$ cat src/rtl/uart_rx_if.sv
// Parallel-side bundle of the UART receiver: serial line in, recovered word and strobes out.
// The receiver binds the master modport; the consumer of the recovered words binds slave.
interface uart_rx_if #(
  parameter int DATA_BITS = 8
);
  logic                 serial_in;
  logic [DATA_BITS-1:0] received_data;
  logic                 data_valid;
  logic                 framing_error;
  logic                 parity_error;
  logic                 busy;

  modport master (
    input  serial_in,
    output received_data, data_valid, framing_error, parity_error, busy
  );

  modport slave (
    output serial_in,
    input  received_data, data_valid, framing_error, parity_error, busy
  );
endinterface

$ cat src/rtl/uart_rx.sv
// Oversampling UART receiver (start, LSB-first data, optional parity, stop).
// Optional parity checking is enabled by defining UART_RX_PARITY_EN.
module uart_rx #(
  parameter int CLK_FREQUENCY = 100_000_000,
  parameter int BAUD_RATE     = 115_200,
  parameter int DATA_BITS     = 8,
  parameter int OVERSAMPLE    = 16,
  parameter int PARITY_ODD    = 0
) (
  input  logic      clk,
  input  logic      reset_n,
  uart_rx_if.master rx
);

  localparam int TICK_DIV = CLK_FREQUENCY / (BAUD_RATE * OVERSAMPLE);
  localparam int TICK_W   = (TICK_DIV > 1) ? $clog2(TICK_DIV) : 1;
  localparam int SAMP_W   = $clog2(OVERSAMPLE);
  localparam int BIT_W    = $clog2(DATA_BITS);

  localparam logic [2:0] S_IDLE   = 3'd0;
  localparam logic [2:0] S_START  = 3'd1;
  localparam logic [2:0] S_DATA   = 3'd2;
  localparam logic [2:0] S_STOP   = 3'd4;
`ifdef UART_RX_PARITY_EN
  localparam logic [2:0] S_PARITY = 3'd3;
`endif

  if (TICK_DIV < 1) begin : g_bad_tick_div
    $error("uart_rx: CLK_FREQUENCY/(BAUD_RATE*OVERSAMPLE) must be >= 1");
  end
  if (OVERSAMPLE < 8 || (OVERSAMPLE % 2) != 0) begin : g_bad_oversample
    $error("uart_rx: OVERSAMPLE must be even and >= 8");
  end
  if (DATA_BITS < 5 || DATA_BITS > 9) begin : g_bad_data_bits
    $error("uart_rx: DATA_BITS must be 5..9");
  end
  if (PARITY_ODD != 0 && PARITY_ODD != 1) begin : g_bad_parity_odd
    $error("uart_rx: PARITY_ODD must be 0 or 1");
  end

  logic [2:0]           state_q, state_d;
  logic                 sync1_q, sync1_d, sync2_q, sync2_d, prev_q, prev_d;
  logic [TICK_W-1:0]    tick_cnt_q, tick_cnt_d;
  logic [SAMP_W-1:0]    sample_cnt_q, sample_cnt_d;
  logic [BIT_W-1:0]     bit_cnt_q, bit_cnt_d;
  logic [DATA_BITS-1:0] shift_q, shift_d;
  logic [DATA_BITS-1:0] rx_data_q, rx_data_d;
  logic                 data_valid_q, data_valid_d;
  logic                 framing_error_q, framing_error_d;
  logic                 parity_error_q, parity_error_d;
  logic                 par_bad_q, par_bad_d;
  logic                 tick, samp_last, samp_half, line, fall;

  assign line      = sync2_q;
  assign fall      = prev_q & ~sync2_q;
  assign tick      = (tick_cnt_q == TICK_W'(TICK_DIV - 1));
  assign samp_last = (sample_cnt_q == SAMP_W'(OVERSAMPLE - 1));
  assign samp_half = (sample_cnt_q == SAMP_W'(OVERSAMPLE / 2 - 1));

  always_comb begin
    sync1_d         = rx.serial_in;
    sync2_d         = sync1_q;
    prev_d          = sync2_q;
    state_d         = state_q;
    tick_cnt_d      = tick ? '0 : tick_cnt_q + 1'b1;
    sample_cnt_d    = sample_cnt_q;
    bit_cnt_d       = bit_cnt_q;
    shift_d         = shift_q;
    rx_data_d       = rx_data_q;
    par_bad_d       = par_bad_q;
    data_valid_d    = 1'b0;
    framing_error_d = 1'b0;
    parity_error_d  = 1'b0;

    if (tick) sample_cnt_d = samp_last ? '0 : sample_cnt_q + 1'b1;

    case (state_q)
      S_IDLE: begin
        // Phase the tick generator to the detected edge so sampling lands mid-bit.
        if (fall) begin
          state_d      = S_START;
          tick_cnt_d   = '0;
          sample_cnt_d = '0;
          bit_cnt_d    = '0;
          par_bad_d    = 1'b0;
        end
      end
      S_START: begin
        if (tick && samp_half) begin
          sample_cnt_d = '0;
          state_d      = line ? S_IDLE : S_DATA;
        end
      end
      S_DATA: begin
        if (tick && samp_last) begin
          shift_d      = {line, shift_q[DATA_BITS-1:1]};
          sample_cnt_d = '0;
          if (bit_cnt_q == BIT_W'(DATA_BITS - 1)) begin
            bit_cnt_d = '0;
`ifdef UART_RX_PARITY_EN
            state_d   = S_PARITY;
`else
            state_d   = S_STOP;
`endif
          end else begin
            bit_cnt_d = bit_cnt_q + 1'b1;
          end
        end
      end
`ifdef UART_RX_PARITY_EN
      S_PARITY: begin
        if (tick && samp_last) begin
          par_bad_d    = line ^ (^shift_q) ^ 1'(PARITY_ODD);
          sample_cnt_d = '0;
          state_d      = S_STOP;
        end
      end
`endif
      S_STOP: begin
        // Leave at mid stop bit so a zero-gap next start edge is still caught.
        if (tick && samp_last) begin
          sample_cnt_d    = '0;
          state_d         = S_IDLE;
          rx_data_d       = shift_q;
          data_valid_d    = line & ~par_bad_q;
          framing_error_d = ~line;
          parity_error_d  = par_bad_q;
        end
      end
      default: state_d = S_IDLE;
    endcase
  end

  always_ff @(posedge clk) begin
    if (!reset_n) begin
      state_q         <= S_IDLE;
      sync1_q         <= 1'b1;
      sync2_q         <= 1'b1;
      prev_q          <= 1'b1;
      tick_cnt_q      <= '0;
      sample_cnt_q    <= '0;
      bit_cnt_q       <= '0;
      rx_data_q       <= '0;
      par_bad_q       <= 1'b0;
      data_valid_q    <= 1'b0;
      framing_error_q <= 1'b0;
      parity_error_q  <= 1'b0;
    end else begin
      state_q         <= state_d;
      sync1_q         <= sync1_d;
      sync2_q         <= sync2_d;
      prev_q          <= prev_d;
      tick_cnt_q      <= tick_cnt_d;
      sample_cnt_q    <= sample_cnt_d;
      bit_cnt_q       <= bit_cnt_d;
      rx_data_q       <= rx_data_d;
      par_bad_q       <= par_bad_d;
      data_valid_q    <= data_valid_d;
      framing_error_q <= framing_error_d;
      parity_error_q  <= parity_error_d;
    end
  end

  always_ff @(posedge clk) begin
    shift_q <= shift_d;
  end

  assign rx.received_data = rx_data_q;
  assign rx.data_valid    = data_valid_q;
  assign rx.framing_error = framing_error_q;
`ifdef UART_RX_PARITY_EN
  assign rx.parity_error  = parity_error_q;
`else
  assign rx.parity_error  = 1'b0;
`endif
  assign rx.busy          = (state_q != S_IDLE);

endmodule

$ cat src/flat_wrapper.sv
// flat-port wrapper written by rule: the top's interface ports become plain ports
module uart_rx_flat 
#(
  parameter int CLK_FREQUENCY = 100_000_000,
  parameter int BAUD_RATE     = 115_200,
  parameter int DATA_BITS     = 8,
  parameter int OVERSAMPLE    = 16,
  parameter int PARITY_ODD    = 0
)
  (clk, reset_n, rx_serial_in, rx_received_data, rx_data_valid, rx_framing_error, rx_parity_error, rx_busy);
  uart_rx_if #(.DATA_BITS(DATA_BITS)) rx_i ();
  input  logic clk;
  input  logic reset_n;
  input wire logic [$bits(rx_i.serial_in)-1:0] rx_serial_in;
  output wire logic [$bits(rx_i.received_data)-1:0] rx_received_data;
  output wire logic [$bits(rx_i.data_valid)-1:0] rx_data_valid;
  output wire logic [$bits(rx_i.framing_error)-1:0] rx_framing_error;
  output wire logic [$bits(rx_i.parity_error)-1:0] rx_parity_error;
  output wire logic [$bits(rx_i.busy)-1:0] rx_busy;
  assign rx_i.serial_in = rx_serial_in;
  assign rx_received_data = rx_i.received_data;
  assign rx_data_valid = rx_i.data_valid;
  assign rx_framing_error = rx_i.framing_error;
  assign rx_parity_error = rx_i.parity_error;
  assign rx_busy = rx_i.busy;
  uart_rx #(.CLK_FREQUENCY(CLK_FREQUENCY), .BAUD_RATE(BAUD_RATE), .DATA_BITS(DATA_BITS), .OVERSAMPLE(OVERSAMPLE), .PARITY_ODD(PARITY_ODD)) u_core (.clk(clk), .reset_n(reset_n), .rx(rx_i));
endmodule
$ cat config.mk
export PLATFORM = ihp-sg13g2
export DESIGN_NAME = uart_rx_flat
export DESIGN_NICKNAME = d
export VERILOG_FILES = /design/src/rtl/uart_rx_if.sv /design/src/rtl/uart_rx.sv /design/src/flat_wrapper.sv
export SDC_FILE = /design/constraint.sdc
export NUM_CORES = 1
export LEC_CHECK = 0
export BUFFER_PORTS_ARGS = -buffer_cell sg13g2_buf_2
export CAP_MARGIN = 10
export CORE_AREA = 35 35 120 123
export CTS_CLUSTER_DIAMETER = 30
export DETAILED_ROUTE_END_ITERATION = 6
export DIE_AREA = 0 0 155 158
export SETUP_SLACK_MARGIN = 0.4
export SYNTH_ARGS = -nofsm -noshare
export SYNTH_HDL_FRONTEND = slang
export SYNTH_SLANG_ARGS = --single-unit
$ cat constraint.sdc
create_clock -name clk -period 2 [get_ports clk]
set_clock_uncertainty 0.05 [all_clocks]
set_input_delay 0.4 -clock clk [delete_from_list [all_inputs] [get_ports clk]]
set_output_delay 0.4 -clock clk [all_outputs]
set_load 0.01 [all_outputs]
==> reports/results.txt, run 1 <==
The category of the most critical setup path is flip-flop to flip-flop. The count of final setup violators was 0; the net total in the final layout was 233. The cell that appears most often on the critical path is sg13g2_nand3_1.

Row generation in the floorplan step produced 22 rows. Across the run, the number of max-cap violations was 0. Dividing the detail-routed via count by the number of cells gives 5.33. Pin placement for this block handled 15 I/O pins. The number of clock sinks seen by CTS came out at 37.

The critical path goes through nand3_1 -> buf_4 -> nor4_2 -> nand3_1 -> buf_1 -> mux2_1. The register clock-pin slew on the reported worst setup and hold paths works out to 0.04 ns. The commonest cells after synthesis are 37 x sg13g2_dfrbpq_1, 20 x sg13g2_nand2_1, 15 x sg13g2_nand3_1, 15 x sg13g2_nor2_1, 14 x sg13g2_a21oi_1. Input and output buffers added on the ports amount to 13. The run gives 0.581 as the sequential fraction of the synthesis area. On the critical path the largest part of the delay comes from simple AND/OR/NAND/NOR gates. Number of nets with antenna violations after detailed routing: 0. The run gives 1180 uW as the cell internal power dissipation. The logs give 0.22 ns for the clock latency of the later-clocked register in the worst-skew pair and 0.715 GHz for the achievable frequency. Slowest cell on the critical path: sg13g2_nand3_1. The tools report the max-slew violation total from the final report as 0. Of all nets on the critical path, the largest fanout is 6. The run gives 1.90 mV as the maximum vdd ir drop. The die is 158 um tall.

Netlist area before placement: 3120 sq um. For the pin with the worst max-slew slack, the measured transition is 0.368 ns. The final setup TNS came out at 0 ns. The areal power density over the cells is 377 nW/um^2.

By area the synthesized netlist is led by sg13g2_dfrbpq_1 58%, sg13g2_mux2_1 5.2%, sg13g2_nand2_1 4.7%. The run gives 3 as the total number of H-tree levels. The detail-routed net length per standard cell was 20.0 um; the sequential fraction of design power was 0.735. The first global-routing pass estimated 7430 um of wire.

At the worst endpoint, the required time is 2.06 ns. Entering global routing, the biggest net connects 9 pins. STA classifies the critical path endpoint as a flip-flop. Compared with the post-synthesis result, the final layout area differs by 16.9%.

The global router's overall resource usage came out at 0.0279. The worst path needs 1.40 ns of the cycle, external delays included. For the number of tapcells, the log shows 0. Number of warnings printed during yosys synthesis: 1. Summed over all layers, the routed wires come to 4610 um. The clock passes through at most 2 buffers. The biggest cell delay along the critical path works out to 0.24 ns. The arrival time at the worst endpoint came out at 1.45 ns. Among all cell types in the netlist, the one instantiated most often is sg13g2_dfrbpq_1. The clock network fraction of design power is 0.243.

In the synthesized netlist the dominant register cell turns out to be sg13g2_dfrbpq_1. The logs give 45 for the starting DRC count in detailed routing and 0.466 for the final weighted congestion in routability-driven placement. The run finished with clean final reports.

The share of the synthesized area in the top cell type was 0.581. The logs give 0 for the count of final hold-check violations and 0.022 for the combinational cell fraction of total power. The logs give 0 for the max-fanout violation count and 0 for the total overflow reported by the global router. Summed over all cells, the static leakage comes to 0.224 uW. The net switching power was 192 uW.

The cell sitting at the root of the clock tree is a sg13g2_buf_4. In this run, synthesis produced a sequential element count of 37. The biggest area contributor in the post-synthesis netlist is sg13g2_dfrbpq_1. The count of different cell masters after synthesis came out at 27. Nature of the critical path startpoint: a flip-flop. The repair_antennas step left the layout with diodes totalling 0. The logs give 171 for the synthesized instance count and 0.222 ns for the smallest hold slack.

Switching share of power: 0.140. Initial core utilization: 0.441. In the routed design, unresolved DRC markers number 0. The routed layout has 1232 vias. Dividing the synthesized area by the synthesized cell count gives 18.2 sq um.

The pre-antenna-repair detailed-routing pass consisted of 4 iterations. The run gives 24500 sq um as the area of the die. For the relative slew slack, the log shows 0.853. The run gives 7070 sq um as the placeable core region. In this run the horizontal extent of the chip is 155 um. Detailed placement ended at an HPWL of 3580 um.

The class of the tightest hold or removal check was flip-flop to flip-flop. The share of cells above drive strength 1 was 0.117. The period utilization was 0.699; the number of global-route vias before repair was 1259. TritonCTS built the clock tree. The total buffers and inverters traversed by the critical path works out to 2. Setup repair after global routing left no endpoint under its margin.

Initial antenna violation count: 0. Clock tree synthesis inserted a total of 9 buffers.
-- routing by layer --
metal | part of all wire | wire length (um) | global-route usage
Metal5 | 0 | 0 | 0
Metal4 | 0.0061 | 28 | 0
Metal3 | 0.49 | 2250 | 0.0475
Metal2 | 0.51 | 2330 | 0.0660
-- worst register-to-register path, delay by kind of cell (launching register included) --
kind          cells  stage delay (ns)
simple gates      3             0.54
buf+inv           2             0.31
flops             1             0.22
mux               1             0.16
-- layout make-up --
class,count,area (sq um)
clock buffers,9,131
repair buffers,21,185
inverters,6,32.7
multi-input cells,117,1190
flip-flops and latches,37,1810
tie cells,38,276
clock inverters,3,16.3
fillers,418,3420
-- kinds of logic after synthesis --
| logic type | Yosys count | synth area share |
|---|---|---|
| and+or+nand+nor | 76 | 0.217 |
| DFF | 37 | 0.581 |
| AOI/OAI and AO/OA | 23 | 0.0710 |
| buffers and inverters | 15 | 0.0320 |
| xor gates and xnor gates | 9 | 0.0419 |
| muxes | 9 | 0.0524 |
| other | 2 | 0.00466 |
-- state kept, by name, indices dropped and copies added (netlist names) --
name and cells:
u_core.state_q 3, u_core.prev_q 1, u_core.rx.framing_error 1, u_core.line 1, u_core.rx.received_data 8, u_core.bit_cnt_q 3, u_core.sync1_q 1, u_core.rx.data_valid 1
u_core.tick_cnt_q 6, u_core.sample_cnt_q 4, u_core.shift_q 8
-- layout by cell type (no fill, tap or decap), drive strengths merged, types with 2 or more instances in the layout --
master and instances:
a21o 2, a21oi 14, and2 3, buf 30, dfrbpq 37, inv 9
mux2 9, nand2 20, nand2b 7, nand3 15, nand4 2, nor2 15
nor3 5, nor4 4, o21ai 6, or2 2, tiehi 37, xnor2 5
xor2 4
-- final timing paths --
path,start,endpoint,slack (ns),cells past startpoint
worst max register to register,u_core.tick_cnt_q[0],u_core.shift_q[3],0.60,6
worst min register to register,u_core.sync1_q,u_core.line,0.22,1
worst min-delay path,u_core.sync1_q,u_core.line,0.22,1
worst max-delay path,u_core.tick_cnt_q[0],u_core.shift_q[3],0.60,6
-- repair_timing --
item | CTS | global route
setup buffers | 0 | 2
hold buffers | 0 | 0
gates resized for setup | 0 | 0
endpoints found under the setup margin | 0 | 9
-- metrics by stage --
stage / power (uW) / cell area, sq um / std cells / setup WS, ns / utilization
2_1_floorplan: 1040 / 3380 / 207 / 0.649 / -
3_3_place_gp: 1050 / 3470 / 217 / 0.501 / 0.492
3_5_place_dp: 1050 / 3470 / 217 / 0.489 / 0.492
4_1_cts: 1390 / 3620 / 229 / 0.466 / 0.513
5_1_grt: 1420 / 3640 / 231 / 0.499 / 0.516
6_report: 1370 / 3640 / 231 / 0.602 / 0.516
-- power by group through the flow --
stage | combinational [uW] | clock, uW | sequential [uW]
floorplan | 27.1 | 0 | 1020
global placement | 29.5 | 0 | 1020
detailed placement | 29.5 | 0 | 1020
CTS | 29.6 | 348 | 1010
global route | 35.2 | 377 | 1010
finish | 30.1 | 334 | 1010
Power figures use the tool's default switching activity.
==> run 2: changes to the inputs <==
- clock period: 2 -> 1.3 ns (I/O delays scaled with it)
==> run 2 against run 1 <==
Net effect:
- worst setup slack worse by 0.52 ns
- combinational power up 120%
- global-route usage up 0.34 points
- die area unchanged
- clock-buffer cell count up 4
- routed wire length up 14%
- critical path type unchanged
- largest power group unchanged
==> reports/results.txt, run 2 (synthesis results as in run 1) <==
The wire length of the first global-routing pass came out at 8550 um. The run gives 0 as the remaining design rule violation count. Clock tree synthesis selected as its root buffer the cell sg13g2_buf_4.

The max-fanout violation count was 0; the die width was 155 um. The global router's overall resource usage is 0.0313, and the final antenna diode count is 0. The net total in the final layout is 270.

The number of maximum-capacitance constraint violations is 0. The arrival time at the worst endpoint was 1.26 ns. The worst setup path is captured at a flip-flop. Dividing the detail-routed wire length by the instance count gives 19.3 um. The run gives 65 as the starting DRC count in detailed routing. Clock tree synthesis found a total of 37 sinks. Summed over all layers, the routed wires come to 5250 um.

The relative slew slack was 0.911. Setup repair after global routing could not meet its margin everywhere. By startpoint and endpoint, the worst setup path is classified as flip-flop to flip-flop.

The logs give 0 for the total overflow reported by the global router and 0.471 for the final weighted congestion in routability-driven placement. STA classifies the critical path startpoint as a flip-flop. The area of the die was 24500 sq um.

The areal power density over the cells works out to 533 nW/um^2. The highest routed metal layer is Metal4. The flow ran to the end, and the final reports show no timing, DRC or antenna violations.

In the routed layout, each cell is associated on average with a via count of 4.97. The count of final hold-check violations was 0; the register clock-pin slew on the reported worst setup and hold paths was 0.04 ns. The tools report the placeable core region as 7070 sq um. The wire length the detailed router placed on Metal2 came out at 2870 um.

The count of final setup violators is 0. TritonCTS built the clock tree. 15 I/O pins were placed.

The logs give 0 for the quantity of hold-fixing buffers added after cts and 3760 um for the final HPWL from detailed placement. Initial antenna violation count: 0. Leaving out fill and tap cells, the most frequent cells in the layout are 37 x sg13g2_tiehi, 33 x sg13g2_buf_1, 28 x sg13g2_dfrbpq_1. The tools report the number of global-route vias before repair as 1453. The run gives 22 as the number of placement rows. The final standard cell utilization of the core is 0.580, and the achievable frequency is 0.823 GHz. The routed wire length on Metal4 is 65 um. The die boundary height works out to 158 um.

After layout, the worst setup slack is 0.0855 ns. The logs give 3 for the total number of H-tree levels and 2310 um for the routed length on Metal3. Layout filler cell count: 399.

For this block, the via count after detailed routing is 1351. Transition at the pin with the smallest max-transition slack: 0.224 ns. The share of cells above drive strength 1 is 0.228. Hold is met by 0.136 ns. Leaving out fill and tap cells, the most frequent cell in the layout is sg13g2_tiehi. Input and output buffers added on the ports amount to 13. Relative to the synthesized area, the layout overhead comes to 31.4%.

Summed over all cells, the static leakage comes to 0.201 uW. Number of buffers created by CTS: 9. The run gives 9 as the pin count of the biggest net entering global routing. The first detailed-routing pass took 4 iterations. The longest clock path from root to sink contains 2 buffers.

After detailed placement, the total cell area comes to 3610 sq um. Along the worst path, the maximum fanout reaches 5. The class of the tightest hold or removal check was primary input to flip-flop. The clock latency of the later-clocked register in the worst-skew pair was 0.23 ns.

The worst endpoint required time is 1.35 ns. The tools report the max-slew violation total from the final report as 0. For this floorplan the total number of well-tap instances is 0. IR analysis of the VDD net gives a maximum drop of 3.10 mV.

The period utilization is 0.934. In this run the register-to-register setup slack is 0.09 ns. The finished cells cover 4100 sq um. OpenSTA, run right after detailed placement, puts the worst setup slack at -0.0153 ns.

The number of nets with antenna violations after detailed routing was 0. The initial core utilization came out at 0.441. The completed layout was analyzed and its total power is 2180 uW. The worst path in the final design needs a cycle of 1.21 ns, including I/O delays and setup.
run 2: routing by layer:
layer   vias to the layer above  track usage
Metal3                       16       0.0502
Metal4                        0            0
Metal2                      574       0.0780
Metal5                        -            0
Metal1                      761            -
run 2: final cells by class:
cell class	count	area [sq um]	share of cell area
clock buffers	13	160	0.0390
tie cells	38	276	0.0673
flip-flops and latches	37	1830	0.446
repair buffers	58	524	0.128
clock inverters	3	16.3	0.00399
multi-input cells	117	1260	0.307
inverters	6	32.7	0.00797
run 2: final timing paths:
path                         end                  from  cells after the start
max          u_core.bit_cnt_q[1]  u_core.tick_cnt_q[4]                      8
min               u_core.sync1_q          rx_serial_in                      2
max reg2reg  u_core.bit_cnt_q[1]  u_core.tick_cnt_q[4]                      8
min reg2reg          u_core.line        u_core.sync1_q                      1
run 2: what timing repair did:
item	CTS	global route
setup endpoints to repair	35	35
gates resized for setup	20	7
setup buffers	22	5
pin swaps	14	9
run 2: critical path, stage by stage (launching register included):
cell,delay (ns)
sg13g2_dfrbpq_2,0.19
sg13g2_nand3_1,0.10
sg13g2_buf_4,0.11
sg13g2_buf_8,0.07
sg13g2_nor4_2,0.09
sg13g2_buf_2,0.14
sg13g2_nand3b_1,0.12
sg13g2_a21o_1,0.15
sg13g2_a21oi_2,0.07
run 2: through the flow:
stage	cells	setup TNS (ns)
floorplan	207	0
global placement	229	0
detailed placement	229	-0.0153
CTS	267	0
global route	272	0
finish	272	0
run 2: power by group:
part	switching [uW]	total [uW]	internal (uW)
Combinational	44.2	66.8	22.6
Clock	270	565	295
Sequential	7.17	1550	1540
Total	321	2180	1860
==> run 3: changes to the inputs <==
- ABC_CLOCK_PERIOD_IN_PS: default -> 1300
- GPL_TIMING_DRIVEN: default -> 0
==> run 3 against run 2 <==
Net effect:
- clock-buffer cell count did not move
- sequential power about the same
- combinational power grew 12%
==> reports/results.txt, run 3 (synthesis results as in run 1) <==
For the global router's overall resource usage, the log shows 0.0310. Global routing finished with a remaining overflow of 0. In this run the worst setup path begins at u_core.sample_cnt_q[0]. The tree is rooted in a sg13g2_buf_4.

The library cell used most frequently in the layout, excluding fill and tap cells, is sg13g2_tiehi. Timing would allow up to 0.789 GHz. The worst path meets setup with 0.0321 ns of slack. For this block, the initial DRC count from the detailed router was 74. The top cell types in the final layout, fill and taps aside, are 37 x sg13g2_tiehi, 30 x sg13g2_dfrbpq_1, 29 x sg13g2_buf_1. The critical path is of the flip-flop to flip-flop type. Data on the critical path arrives at its endpoint at 1.33 ns. The run gives 129 um as the routed wire length on Metal4.

The floorplan step defined a die boundary enclosing 24500 sq um. At the end of routability-driven placement, the weighted congestion stood at 0.470. Before antenna repair, the detailed router went through 4 iterations. Summed over all nets, the half-perimeter wirelength after detailed placement is 3570 um. In this run the critical register-to-register path is launched from u_core.sample_cnt_q[0].

After detailed routing, the number of vias per cell comes to 5.02. The run gives 0.914 as the relative slew slack. The initial antenna violation count is 0. The number of global-route vias before repair is 1463, and the clock latency of the later-clocked register in the worst-skew pair is 0.23 ns. The placeable core region came out at 7070 sq um.

Register clock-pin slew on the reported worst setup and hold paths: 0.04 ns. The detailed router placed 1366 vias in this run. For the pin with the worst max-slew slack, the measured transition is 0.216 ns. The remaining design rule violation count was 0; the pin count of the biggest net entering global routing was 9. The total number of H-tree levels was 3. At the worst endpoint, the required time is 1.36 ns. The number of placement rows was 22.

TritonCTS created 9 clock buffers. Kind of end point of the critical path: a flip-flop. The final antenna diode count was 0; the worst slack at placement was -0.151 ns. Counting along the longest clock path gives a buffer depth of 2.

Setup repair after global routing could not meet its margin everywhere. The aggregate routed wire length came out at 5330 um. Setup violations remaining at the end of the flow were counted as 0. In this run the count of I/O pins placed on the die edge is 15. The detailed router put a total of 2730 um of wire on Metal2. Tap insertion was completed with 0 tapcells.

TritonCTS built the clock tree. In this run the horizontal extent of the chip is 155 um. Maximum vdd ir drop: 4.12 mV.

The class of the tightest hold or removal check was primary input to flip-flop. The run gives 270 as the net total in the final layout. The number of maximum-capacitance constraint violations came out at 0. The die boundary height works out to 158 um. For this design the static power due to leakage is 0.197 uW. The detail route stage leaves a number of antenna-violating nets equal to 0. The tools report the number of clock sinks seen by CTS as 37. STA classifies the critical path startpoint as a flip-flop. The areal power density over the cells works out to 516 nW/um^2.

The run finished with clean final reports. The detail-routed net length per standard cell works out to 19.6 um. The startpoint identified for the worst hold timing path is rx_serial_in. The max-fanout violation count is 0. The share of cells above drive strength 1 is 0.283, and the signed area change from the synthesized netlist to the final layout is 36.1%. The number of I/O port buffers is 12, and the max-slew violation total from the final report is 0.

Power comes to 2190 uW. The initial core utilization is 0.441, and the period utilization is 0.975. For the count of final hold-check violations, the log shows 0.

Of all nets on the critical path, the largest fanout is 8. The smallest clock period supported by the final layout is computed as 1.27 ns. The first global-routing pass estimated 8490 um of wire. The tools report the quantity of hold-fixing buffers added after cts as 0. The routed length on Metal3 was 2470 um.
==> run 3: cell count changes in the layout (fill, tap and decap cells not counted), moves of 3 or more <==
cell | previous run | this run
sg13g2_a21oi_1 | 9 | 6
sg13g2_a21oi_2 | 5 | 8
sg13g2_buf_1 | 33 | 29
sg13g2_buf_8 | 2 | 6
sg13g2_nand2_1 | 19 | 12
sg13g2_nand2_2 | 1 | 8
==> run 3: layout make-up <==
class	count	area, sq um
Clock inverter	3	16.3
Inverter	6	32.7
Tie cell	38	276
Buffer	9	96.2
Clock buffer	13	160
Timing Repair Buffer	49	524
Fill cell	391	2820
Sequential cell	37	1830
Multi-Input combinational cell	117	1310
==> run 3: worst paths after layout <==
check	endpoint	slack [ns]	cells after the start
setup / recovery	u_core.shift_q[6]	0.03	7
hold reg to reg	u_core.line	0.22	1
setup reg to reg	u_core.shift_q[6]	0.03	7
hold / removal	u_core.sync1_q	0.15	2
==> run 3: metal layers <==
| layer | part of all wire | global-route usage | vias up |
|---|---|---|---|
| Metal2 | 0.51 | 0.0704 | 580 |
| Metal4 | 0.024 | 0 | 0 |
| Metal3 | 0.46 | 0.0552 | 17 |
| Metal1 | - | - | 769 |
| Metal5 | 0 | 0 | - |
==> run 3: timing repair <==
| item | in CTS | in global routing |
|---|---|---|
| resized for setup | 20 | 29 |
| pin swaps | 12 | 19 |
| cloned | 0 | 0 |
| setup endpoints to repair | 35 | 35 |
| setup buffers | 23 | 9 |
==> run 3: worst max-delay path, stage by stage, from the launching register on <==
cell and delay [ns]:
sg13g2_dfrbpq_2 0.21, sg13g2_nand3_1 0.14, sg13g2_nor4_2 0.23, sg13g2_buf_1 0.12
sg13g2_nand3_1 0.09, sg13g2_buf_4 0.11, sg13g2_buf_16 0.08, sg13g2_mux2_1 0.13
==> run 3: power breakdown <==
part,internal (uW),switching [uW],total (uW)
Combinational,27.6,47.3,75.0
Clock,295,271,566
Sequential,1540,4.50,1550
Total,1870,323,2190
==> run 3: stage by stage <==
step / instances / setup TNS [ns] / instance area, sq um / util / hold slack, ns
after floorplan: 207 / 0 / 3430 / - / 0.203
after global placement: 219 / -0.326 / 3540 / 0.501 / 0.210
after detailed placement: 224 / -1.81 / 3580 / 0.506 / 0.220
after CTS: 263 / 0 / 4010 / 0.568 / 0.132
after global routing: 272 / -0.332 / 4240 / 0.601 / 0.119
final: 272 / 0 / 4240 / 0.601 / 0.145
